$ cat src/rtl/trng_conditioner.sv
// TRNG conditioning stage: repetition-count health test, optional von Neumann
// debiasing, WIDTH-bit word packing and a DEPTH-entry show-ahead output FIFO.
module trng_conditioner #(
  parameter int unsigned WIDTH     = 32,
  parameter int unsigned DEPTH     = 4,
  parameter int unsigned REP_LIMIT = 16,
  parameter int unsigned DEBIAS    = 1
) (
  input  logic                       clk,
  input  logic                       rst,
  input  logic                       enable,
  input  logic                       raw_bit,
  input  logic                       raw_valid,
  input  logic                       health_clr,
  output logic [WIDTH-1:0]           rnd_word,
  output logic                       rnd_valid,
  input  logic                       rnd_ready,
  output logic                       health_fail,
  output logic                       overflow,
  output logic [$clog2(DEPTH):0]     fill_level
);

  localparam int unsigned CW = (WIDTH > 1) ? $clog2(WIDTH) : 1;
  localparam int unsigned AW = $clog2(DEPTH);
  localparam int unsigned FW = AW + 1;

  logic             accept;
  logic             rep_last;
  logic [7:0]       rep_cnt;
  logic [7:0]       rep_next;
  logic             pair_flag;
  logic             pair_first;
  logic             cond_valid;
  logic             cond_bit;
  logic [WIDTH-1:0] shreg;
  logic [WIDTH-1:0] word_next;
  logic [CW-1:0]    bit_cnt;
  logic             word_done;

  logic [WIDTH-1:0] mem [DEPTH];
  logic [AW-1:0]    wr_ptr;
  logic [AW-1:0]    rd_ptr;
  logic [FW-1:0]    count;
  logic             full;
  logic             pop;
  logic             push;

  assign accept = raw_valid & enable & ~health_fail & ~health_clr;

  // rep_cnt == 0 marks "no previous sample" after reset or clear
  always_comb begin
    rep_next = 8'd1;
    if (rep_cnt != '0 && raw_bit == rep_last)
      rep_next = rep_cnt + 8'd1;
  end

  always_comb begin
    cond_valid = 1'b0;
    cond_bit   = 1'b0;
    if (DEBIAS != 0) begin
      cond_valid = accept & pair_flag & (pair_first != raw_bit);
      cond_bit   = pair_first;
    end else begin
      cond_valid = accept;
      cond_bit   = raw_bit;
    end
  end

  assign word_next = {shreg[WIDTH-2:0], cond_bit};
  assign word_done = cond_valid && (bit_cnt == CW'(WIDTH - 1));

  always_ff @(posedge clk) begin
    if (rst || health_clr) begin
      health_fail <= 1'b0;
      rep_last    <= 1'b0;
      rep_cnt     <= '0;
      pair_flag   <= 1'b0;
      pair_first  <= 1'b0;
      shreg       <= '0;
      bit_cnt     <= '0;
    end else if (accept) begin
      rep_last <= raw_bit;
      rep_cnt  <= rep_next;
      if (rep_next == 8'(REP_LIMIT))
        health_fail <= 1'b1;
      pair_flag <= ~pair_flag;
      if (!pair_flag)
        pair_first <= raw_bit;
      if (cond_valid) begin
        shreg   <= word_next;
        bit_cnt <= word_done ? '0 : bit_cnt + 1'b1;
      end
    end
  end

  assign full      = (count == FW'(DEPTH));
  assign rnd_valid = (count != '0);
  assign pop       = rnd_valid & rnd_ready;
  // a full FIFO still takes a word when the head leaves in the same cycle
  assign push      = word_done & (~full | pop);
  assign rnd_word  = mem[rd_ptr];
  assign fill_level = count;

  always_ff @(posedge clk) begin
    if (rst) begin
      for (int unsigned i = 0; i < DEPTH; i++)
        mem[i] <= '0;
      wr_ptr   <= '0;
      rd_ptr   <= '0;
      count    <= '0;
      overflow <= 1'b0;
    end else begin
      overflow <= word_done & full & ~pop;
      if (push) begin
        mem[wr_ptr] <= word_next;
        wr_ptr      <= wr_ptr + 1'b1;
      end
      if (pop)
        rd_ptr <= rd_ptr + 1'b1;
      if (push && !pop)
        count <= count + 1'b1;
      else if (pop && !push)
        count <= count - 1'b1;
    end
  end

endmodule
$ cat config.mk
export PLATFORM = ihp-sg13g2
export DESIGN_NAME = trng_conditioner
export DESIGN_NICKNAME = d
export VERILOG_FILES = /design/src/rtl/trng_conditioner.sv
export SDC_FILE = /design/constraint.sdc
export NUM_CORES = 1
export LEC_CHECK = 0
export BUFFER_PORTS_ARGS = -buffer_cell sg13g2_buf_2
export CAP_MARGIN = 20
export CORE_MARGIN = 20
export CORE_UTILIZATION = 55
export DETAILED_ROUTE_END_ITERATION = 6
export PLACE_DENSITY_LB_ADDON = 0.3
export SYNTH_ARGS = -nofsm -noshare
export SYNTH_HDL_FRONTEND = slang
export SYNTH_SLANG_ARGS = --single-unit
$ cat constraint.sdc
create_clock -name clk -period 1.3 [get_ports clk]
set_input_delay 0.065 -clock clk [delete_from_list [all_inputs] [get_ports clk]]
set_output_delay 0.065 -clock clk [all_outputs]
set_load 0.03 [all_outputs]
==> flow_metrics.tcl, run 1 <==
set metrics [dict create \
    fp.dieArea_um2 45300 \
    class_of_the_tightest_hold_or_removal_check "in -> reg" \
    finalInstanceArea_um2 22100 \
    drv.max_cap_violation_count 0 \
    drtIter0Drc 492 \
    postLayoutSetupSlackWorst_ns -0.120 \
    rows 45 \
    yosys.area.top_type "dfrbpq_1" \
    placed_area_um2 18700 \
    syn-instance-count 954 \
    initial_core_util_pct 56.1 \
    synth_top_cell_area_share_pct 55.5 \
    design.core.area_um2 29300 \
    synth.mux.area_fraction_pct 7.53 \
    worstPathArrival_ns 1.66 \
    post_synth_most_frequent_cells "330 x nand2_1, 186 x dfrbpq_1, 169 x a21oi_1, 85 x buf_1, 32 x mux4_1" \
    synth-simple-area-share_pct 19.2 \
    slew_violations 0 \
    final-setup-viol-count 139 \
    syn-cell-area_um2 16400 \
    ant_nets 0 \
    worst_ep_required_time_ns 1.54 \
    tritoncts "built" \
    max_slew.worst_pin.slew_ns 0.254 \
    areaGrowthSynthToFinish_pct 34.5 \
    synth_top_cells_by_area "dfrbpq_1 55%, nand2_1 15%, a21oi_1 9.3%" \
    ys_dominant_reg_cell "dfrbpq_1" \
    initial_antenna_violation_count 0 \
    cts-htree-levels 5 \
    postLayoutCoreUtil_pct 75.4 \
    pins_over_their_fanout_limit 1 \
    synth_cell_types 31 \
    fp.dieW_um 213 \
    timing.final.hold_violations 0 \
    inserted_diodes 0 \
    route.final.wire_length_um 34800 \
    fraction_of_the_mapped_netlist_area_in_compound_gates_pct 10.8 \
    die_y_um 213 \
    metal2Wirelength_um 19300 \
    largest_driver_fanout_on_the_critical_path 8 \
    fin_worst_skew_ns 0.00551 \
    route.vias.total 7653 \
    worst_setup_path_start_kind "flip-flop" \
    post_drt_via_cell_ratio 5.99 \
    final_net_count 1280 \
    via_count_of_the_first_global_routing_pass 7504 \
    status "complete, but fails checks" \
    path_class "reg -> reg" \
    grt_first_pass_wirelength_um 49100 \
    failed_checks "fanout limit, setup timing" \
    synth.most_common_cell "nand2_1" \
    largest_net_degree_at_the_start_of_global_routing 17 \
    end_kind "flip-flop" \
    clkTransAtPathRegs_ns 0.03 \
    cts-buffers-inserted 49 \
    cts.root.buffer_cell "buf_8" \
    power_density_nw_per_um2 609 \
    metal4_length_um 1300 \
    gp_congestion 0.482 \
    power.ir.vdd_worst_mv 7.33 \
    p_leak_nw 634 \
    setup.reg_to_reg.worst_slack_ns -0.12 \
    clk-insertion-delay-late_ns 0.37 \
    synthXorXnorAreaFrac_pct 0.972 \
    synth-seq-area-share_pct 55.5 \
    tap_cells 0 \
    max_freq_mhz 704 \
    finalCritPeriodShare_pct 109 \
    post_place_setup_slack_ns -0.0545 \
    wl_per_cell_um 27.3 \
    numClockSinks 186 \
    fraction_of_layout_cells_with_a_size_suffix_above_1_pct 30.1 \
    yosys_register_bits 186 \
    firstDrtPassIters 4 \
    finalWorstPathRequiredPeriod_ns 1.42 \
    cts_buffer_depth 3 \
    fin_total_pwr_mw 13.5 \
    post_dp_hpwl_um 21800 \
    ios 45 \
    portBuffers 44 \
    synth.avg_cell_area_um2 17.2 \
    unrepaired_setup_endpoints_after_global_routing "true" \
    slew_headroom_pct 89.9 \
    drcViolationCount 0 \
    gr-total-overflow 0 \
    grt_use_total_pct 9.22 \
    synthesis.yosys.warnings 1 \
    routed_length_on_metal3_um 14200 \
    synth_comb_area_leader "simple AND/OR/NAND/NOR gates" \
]
-- per-layer routing --
layer	part of all wire, %	track usage (%)	vias up
Metal1	-	-	3826
Metal3	41	14.3	218
Metal2	55	23.6	3609
Metal4	3.7	0.0888	0
Metal5	0	0	-
-- final timing paths --
| path | startpoint | end | cells past startpoint |
|---|---|---|---|
| worst max-delay path | health_fail | mem[3][8] | 10 |
| worst max register to register | health_fail | mem[3][8] | 10 |
| worst min register to register | mem[1][21] | mem[1][21] | 2 |
| worst min-delay path | raw_bit | rep_last | 4 |
-- placed cells by master, fill, tap and decap left out, types with 3 or more instances in the layout --
cell type and n:
buf_16 31, xor2_1 8, nand3b_1 4, nor2b_1 7, nand3_1 7, nor3_1 3
and2_1 5, nor2_1 21, buf_2 60, nor4_2 4, nor4_1 5, nand2_2 106
nand2_1 224, nand4_1 8, a21oi_1 80, buf_8 67, dfrbpq_2 4, buf_4 15
o21ai_1 14, xnor2_1 3, tiehi 186, mux4_1 32, a22oi_1 5, and4_2 5
buf_1 73, dfrbpq_1 182, a21oi_2 89, inv_1 14
-- power by group --
group          switching, mW  internal, mW  total [mW]
logic                  0.168        0.0363       0.204
registers            0.00177          7.75        7.75
clock network           1.84          3.66        5.50
-- cell families (layout without fill, tap and decap cells) --
kind of cell	count (synthesis)	in the layout
buffers and inverters	123	261
XOR/XNOR	11	11
flip-flops	186	186
multiplexers	33	33
AND/OR/NAND/NOR	408	408
AO/OA/AOI/OAI	192	192
other	1	186
-- stage by stage --
stage / cells / TNS (ns) / hold slack, ns
2_1_floorplan: 1139 / 0 / 0.248
3_3_place_gp: 1193 / -0.0955 / 0.282
3_5_place_dp: 1193 / -1.88 / 0.287
4_1_cts: 1261 / -1.04 / 0.000460
5_1_grt: 1277 / -14.36 / 0.0150
6_report: 1277 / -6.15 / 0.0172
-- timing repair --
action | 4_1_cts | 5_1_grt
endpoints found under the setup margin | 164 | 181
pin swaps | 13 | 106
hold endpoints to repair | 4 | 0
setup buffers | 12 | 16
cloned | 0 | 0
resized for setup | 32 | 246
hold buffers | 1 | 0
-- cell type report --
cell class | count | area (µm²)
clock buffer | 49 | 1500
clock inverter | 6 | 32.7
fill | 1132 | 7220
inverter | 8 | 43.5
multi-input combinational | 644 | 7250
sequential | 186 | 9120
tie | 186 | 1350
timing repair buffer | 198 | 2790
-- critical path, stage by stage, from the launching register on --
cell      delay (ns)
dfrbpq_2        0.18
nor2_2          0.09
buf_2           0.10
nand4_1         0.14
buf_4           0.13
nor4_2          0.18
buf_2           0.13
buf_8           0.09
buf_16          0.08
nand2_1         0.07
a21oi_1         0.09
-- sequential cells by signal, indices dropped and copies added, names as in the netlist, named ones only --
| register | count |
|---|---|
| fill_level | 3 |
| overflow | 1 |
| rd_ptr | 2 |
| health_fail | 1 |
| shreg | 31 |
| rep_last | 1 |
| bit_cnt | 5 |
| rep_cnt | 8 |
| pair_flag | 1 |
| mem | 128 |
| wr_ptr | 2 |
| cond_bit | 1 |
Note: power is estimated with default switching activity, not from simulation.
==> run 2: changes to the inputs <==
--- a/config.mk
+++ b/config.mk
@@ -5,10 +5,11 @@
 export SDC_FILE = /design/constraint.sdc
 export NUM_CORES = 1
 export LEC_CHECK = 0
+export ABC_AREA = 1
 export BUFFER_PORTS_ARGS = -buffer_cell sg13g2_buf_2
 export CAP_MARGIN = 20
 export CORE_MARGIN = 20
-export CORE_UTILIZATION = 55
+export CORE_UTILIZATION = 54
 export DETAILED_ROUTE_END_ITERATION = 6
 export PLACE_DENSITY_LB_ADDON = 0.3
 export SYNTH_ARGS = -nofsm -noshare
==> flow_metrics.tcl, run 2 <==
set metrics [dict create \
    fp.dieW_um 210 \
    cp.buffers_inverters 3 \
    max_flop_register "mem" \
    hold_depth 4 \
    route.vias.total 8535 \
    firstDrtPassIters 5 \
    post_synth_most_frequent_cells "186 x dfrbpq_1, 184 x nand2_1, 143 x a21oi_1, 139 x o21ai_1, 85 x inv_1" \
    drcViolationCount 0 \
    mostFrequentLayoutCells "186 x tiehi, 180 x dfrbpq_1, 139 x o21ai_1" \
    worstPathArrival_ns 1.82 \
    drv.max_cap_violation_count 0 \
    global_route.peak_usage_layer "Metal2" \
    grt.metal4_usage_pct 0.0301 \
    synth_cell_types 31 \
    postLayoutSetupSlackWorst_ns -0.272 \
    timing.critical_path.max_delay_family "simple AND/OR/NAND/NOR gates" \
    synth.avg_cell_area_um2 16.1 \
    initial_antenna_violation_count 0 \
    p_leak_nw 581 \
    global_route.usage.metal3_pct 14.4 \
    clkTransAtPathRegs_ns 0.03 \
    mostFrequentLayoutCell "tiehi" \
    via_count_of_the_first_global_routing_pass 7523 \
    end_kind "flip-flop" \
    ios 45 \
    yosys_register_bits 186 \
    ant_nets 0 \
    largest_register_ffs 128 \
    cts_buffer_depth 3 \
    grt_use_total_pct 9.22 \
    route.final.wire_length_um 39700 \
    portBuffers 44 \
    initial_core_util_pct 55.3 \
    routed_length_on_metal3_um 15700 \
    die_y_um 210 \
    timing.final.hold_violations 0 \
    max_freq_mhz 636 \
    syn-cell-area_um2 15600 \
    worst_r2r_startpoint "health_fail" \
    metal4_length_um 3330 \
    gr-total-overflow 0 \
    inserted_diodes 0 \
    finalWorstPathRequiredPeriod_ns 1.57 \
    postLayoutCoreUtil_pct 80.2 \
    cts-htree-levels 5 \
    status "complete, but fails checks" \
    grt_first_pass_wirelength_um 47800 \
    max_slew.worst_pin.slew_ns 0.246 \
    setup.reg_to_reg.worst_slack_ns -0.27 \
    slew_violations 0 \
    yosys.area.top_type "dfrbpq_1" \
    fraction_of_layout_cells_with_a_size_suffix_above_1_pct 31.4 \
    areaGrowthSynthToFinish_pct 45.0 \
    totalNegativeSetupSlack_ns -21.90 \
    synth_top_cells_by_area "dfrbpq_1 58%, nand2_1 8.6%, a21oi_1 8.3%" \
    final_net_count 1382 \
    fin_total_pwr_mw 13.9 \
    ys_dominant_reg_cell "dfrbpq_1" \
    wl_per_cell_um 28.8 \
    largest_net_degree_at_the_start_of_global_routing 17 \
    crit_path_cell_trace "nor2_2, nor2b_2, nand2_2, nor3_2, nand2_2, nor3_2, nor2_2, buf_2, buf_8, buf_16, nand2_2, o21ai_1" \
    post_drt_via_cell_ratio 6.18 \
    synth.most_common_cell "dfrbpq_1" \
    layout.cells.non_filler 1380 \
    cp_slowest_stage_delay_ns 0.18 \
    drtIter0Drc 631 \
    metal2Wirelength_um 20600 \
    unrepaired_setup_endpoints_after_global_routing "true" \
    class_of_the_tightest_hold_or_removal_check "in -> reg" \
    path_class "reg -> reg" \
    synth_top_cell_area_share_pct 58.5 \
    pins_over_their_fanout_limit 1 \
    post_place_setup_slack_ns -0.119 \
    crit_path_top_delay_cell "dfrbpq_2" \
    finalCritPeriodShare_pct 121 \
    synthesis.yosys.warnings 1 \
    top_regs "mem (128), shreg (31), rep_cnt (8)" \
    post_dp_hpwl_um 21700 \
    slew_headroom_pct 90.2 \
    largest_driver_fanout_on_the_critical_path 8 \
    syn-instance-count 969 \
    tritoncts "built" \
    groute.layer.metal2.usage_pct 23.4 \
    worst_setup_path_start_kind "flip-flop" \
    fp.dieArea_um2 44100 \
    numClockSinks 186 \
    power_density_nw_per_um2 614 \
    hold_path.startpoint "raw_bit" \
    critical_path.most_common_cell "nand2_2" \
    design.core.area_um2 28200 \
    hold_path_end "rep_last" \
    cts-buffers-inserted 49 \
    failed_checks "fanout limit, setup timing" \
    power.ir.vdd_worst_mv 11.0 \
    cts.root.buffer_cell "buf_8" \
    r2r_cells 12 \
    rows 44 \
    fin_worst_skew_ns 0.00893 \
    clk-insertion-delay-late_ns 0.38 \
    tap_cells 0 \
    final-setup-viol-count 148 \
    synth-seq-area-share_pct 58.5 \
    worstReg2RegEnd "mem[0][13]" \
    dpl.cell_count 1260 \
    cts-hold-fix-buffers 0 \
    gp_congestion 0.510 \
    worst_ep_required_time_ns 1.54 \
]
-- run 2: cell count changes after synthesis, moves of 7 or more --
| cell | previous run | this run |
|---|---|---|
| buf_2 | 26 | 16 |
| nor2_1 | 23 | 82 |
| buf_4 | 1 | 11 |
| xor2_1 | 8 | 1 |
| a22oi_1 | 5 | 32 |
| a21oi_1 | 169 | 143 |
| o21ai_1 | 14 | 139 |
| mux4_1 | 32 | 0 |
| buf_1 | 85 | 33 |
| inv_1 | 8 | 85 |
| nand2_1 | 330 | 184 |
-- run 2: tightest hold or removal path, cell delays in order --
cell	delay (ns)
buf_2	0.07
buf_1	0.09
o21ai_1	0.10
a21oi_1	0.03
-- run 2: cells by family (layout without fill, tap and decap cells) --
family | Yosys count | after routing | share of synthesized area [%]
buf+inv | 150 | 376 | 6.82
other cells | 1 | 186 | 0.0466
xor+xnor | 5 | 5 | 0.466
flops | 186 | 186 | 58.5
mux | 1 | 1 | 0.116
simple gates | 311 | 311 | 15.4
compound gates | 315 | 315 | 18.7
-- run 2: how the worst max path moves through the flow --
| stage | start | to | slack [ns] | depth (start not counted) |
|---|---|---|---|---|
| floorplan | health_fail | mem[0][26] | -0.1 | 12 |
| global placement | cond_bit | mem[0][19] | -0.10 | 10 |
| detailed placement | health_fail | mem[0][20] | -0.12 | 9 |
| CTS | bit_cnt[2] | mem[1][2] | -0.05 | 10 |
| global route | health_fail | mem[0][13] | -0.37 | 12 |
| finish | health_fail | mem[0][13] | -0.27 | 12 |
-- run 2: timing repair --
action	4_1_cts	5_1_grt
setup buffers	21	55
resized for setup	76	296
endpoints found under the setup margin	161	180
pin swaps	12	40
-- run 2: final cells by class --
class                   count  area (µm²)
clock inverters             6        32.7
repair buffers            231        3850
flip-flops and latches    186        9120
fillers                   926        5570
multi-input cells         632        6180
tie cells                 186        1350
clock buffers              50        1510
inverters                  89         562
-- run 2: metrics by stage --
stage                     instance area (µm²)  hold WS, ns
after floorplan                         17100        0.206
after global routing                    22600       0.0339
after CTS                               20400       0.0191
after global placement                  18200        0.277
after detailed placement                18200        0.279
final                                   22600       0.0276
-- run 2: metal layers --
layer | part of all wire, % | up-vias
Metal5 | 0.16 | -
Metal4 | 8.4 | 9
Metal3 | 40 | 437
Metal2 | 52 | 4087
Metal1 | - | 4002
-- run 2: power breakdown --
group | switching (mW) | internal [mW]
clock network | 1.88 | 3.68
logic | 0.263 | 0.204
registers | 0.0386 | 7.81
==> run 3: changes to the inputs <==
==> constraint.sdc (replaced) <==
create_clock -name clk -period 1.3 [get_ports clk]
set_input_delay 0.26 -clock clk [delete_from_list [all_inputs] [get_ports clk]]
set_output_delay 0.26 -clock clk [all_outputs]
set_load 0.03 [all_outputs]
==> flow_metrics.tcl, run 3 (same netlist as run 2, synthesis figures left out) <==
set metrics [dict create \
    rows 44 \
    critical_path.most_common_cell "nor2_2" \
    cts-buffers-inserted 49 \
    mostFrequentLayoutCells "186 x tiehi, 182 x dfrbpq_1, 139 x o21ai_1" \
    firstDrtPassIters 5 \
    final-setup-viol-count 163 \
    max_slew.worst_pin.slew_ns 0.237 \
    crit_path_cell_trace "nand2_1, nand2_2, nor2_2, nand2_2, nor3_2, buf_2, inv_2, nor2_2, inv_2, nor2_2, nor2_2, buf_8, buf_16, nand2_2, o21ai_1" \
    postLayoutSetupSlackWorst_ns -0.222 \
    drv.max_cap_violation_count 0 \
    route.vias.total 8528 \
    worst_r2r_startpoint "cond_bit" \
    hold_path.startpoint "raw_bit" \
    portBuffers 44 \
    ant_nets 0 \
    fp.dieArea_um2 44100 \
    slew_violations 0 \
    cts.root.buffer_cell "buf_8" \
    failed_checks "fanout limit, setup timing" \
    ios 45 \
    areaGrowthSynthToFinish_pct 47.6 \
    fin_worst_skew_ns 0.00630 \
    p_leak_nw 565 \
    cts_buffer_depth 3 \
    gp_congestion 0.501 \
    cts-hold-fix-buffers 0 \
    largest_driver_fanout_on_the_critical_path 5 \
    startpoint "cond_bit" \
    cp_slowest_stage_delay_ns 0.19 \
    tap_cells 0 \
    dpl.cell_count 1289 \
    wl_per_cell_um 29.0 \
    power_frac_seq_pct 56.6 \
    numClockSinks 186 \
    placed_area_um2 18700 \
    power.ir.vdd_worst_mv 9.32 \
    die_y_um 210 \
    timing.final.hold_violations 0 \
    fraction_of_layout_cells_with_a_size_suffix_above_1_pct 32.8 \
    post_drt_via_cell_ratio 6.16 \
    power_density_nw_per_um2 603 \
    worst_ep_required_time_ns 1.52 \
    final_net_count 1387 \
    largest_net_degree_at_the_start_of_global_routing 17 \
    drtIter0Drc 655 \
    grt_use_total_pct 10.4 \
    worst_setup_path_start_kind "flip-flop" \
    r2r_cells 15 \
    drcViolationCount 0 \
    tritoncts "built" \
    initial_core_util_pct 55.3 \
    power.internal_mw 11.7 \
    cts-htree-levels 5 \
    finalInstanceArea_um2 23000 \
    clkTransAtPathRegs_ns 0.03 \
    inserted_diodes 0 \
    path_class "reg -> reg" \
    clk-insertion-delay-late_ns 0.37 \
    gr-total-overflow 0 \
    status "complete, but fails checks" \
    p_sw_mw 2.16 \
    finalCritPeriodShare_pct 117 \
    initial_antenna_violation_count 0 \
    finalWorstPathRequiredPeriod_ns 1.52 \
    clk_network_pwr_share_pct 39.8 \
    power.share.combinational_pct 3.6 \
    design.core.area_um2 28200 \
    mostFrequentLayoutCell "tiehi" \
    top_regs "mem (128), shreg (31), rep_cnt (8)" \
    slew_headroom_pct 90.5 \
    fp.dieW_um 210 \
    class_of_the_tightest_hold_or_removal_check "in -> reg" \
    postLayoutCoreUtil_pct 81.6 \
    post_dp_hpwl_um 23200 \
    unrepaired_setup_endpoints_after_global_routing "true" \
    grt_first_pass_wirelength_um 53600 \
    hold_depth 4 \
    pins_over_their_fanout_limit 1 \
    crit_path_top_delay_cell "dfrbpq_2" \
    max_flop_register "mem" \
    layout.cells.non_filler 1384 \
    max_freq_mhz 657 \
    via_count_of_the_first_global_routing_pass 7796 \
    route.final.wire_length_um 40200 \
    worstPathArrival_ns 1.75 \
    largest_register_ffs 128 \
    switching_share_pct 15.6 \
    end_kind "flip-flop" \
]
## run 3: cell types whose count changed in the layout (fill, tap and decap cells not counted), sizes merged
cell	previous run	this run
buf	281	285
## run 3: final timing paths
path	endpoint	slack, ns
min reg2reg	mem[0][14]	0.29
max reg2reg	mem[1][26]	-0.22
min	rep_last	0.22
max	mem[1][26]	-0.22
## run 3: area by class of cell
class | count | area, µm²
clock buffer | 49 | 1500
clock inverter | 6 | 32.7
fill | 902 | 5180
inverter | 89 | 555
multi-input combinational | 632 | 6240
sequential | 186 | 9120
tie | 186 | 1350
timing repair buffer | 236 | 4200
## run 3: metrics by stage
step | power, mW | setup TNS [ns] | setup WS [ns] | hold WS [ns]
2_1_floorplan | 8.08 | -8.05 | -0.0980 | 0.267
3_3_place_gp | 8.20 | -13.18 | -0.130 | 0.276
5_1_grt | 14.2 | -32.35 | -0.307 | 0.220
6_report | 13.9 | -16.58 | -0.222 | 0.216
3_5_place_dp | 8.21 | -18.71 | -0.185 | 0.280
4_1_cts | 13.7 | -5.43 | -0.169 | 0.193
## run 3: power by group through the flow
stage / logic, mW / clock network [mW] / registers (mW)
after floorplan: 0.184 / 0 / 7.90
after global placement: 0.299 / 0 / 7.91
after detailed placement: 0.303 / 0 / 7.91
after CTS: 0.364 / 5.47 / 7.84
after global routing: 0.532 / 5.77 / 7.85
final: 0.499 / 5.52 / 7.85
## run 3: metal layers
metal / GRT usage (%) / share of wire (%) / wire length, µm / vias to the layer above
Metal4: 0.601 / 9.3 / 3750 / 8
Metal5: 0 / 0.067 / 27 / -
Metal2: 27.6 / 53 / 21400 / 3997
Metal3: 15.0 / 37 / 15000 / 501
Metal1: - / - / - / 4022
## run 3: worst max-delay path, delay by kind of cell (launching register included)
kind                   cells  cell delay (ns)
buffers and inverters      5             0.45
and+or+nand+nor            9             0.63
AOI/OAI and AO/OA          1             0.11
DFF                        1             0.19
## run 3: what timing repair did
| item | in CTS | in global routing |
|---|---|---|
| gates resized for setup | 162 | 212 |
| cloned | 0 | 0 |
| pin swaps | 36 | 37 |
| setup buffers | 32 | 18 |
| endpoints found under the setup margin | 125 | 180 |
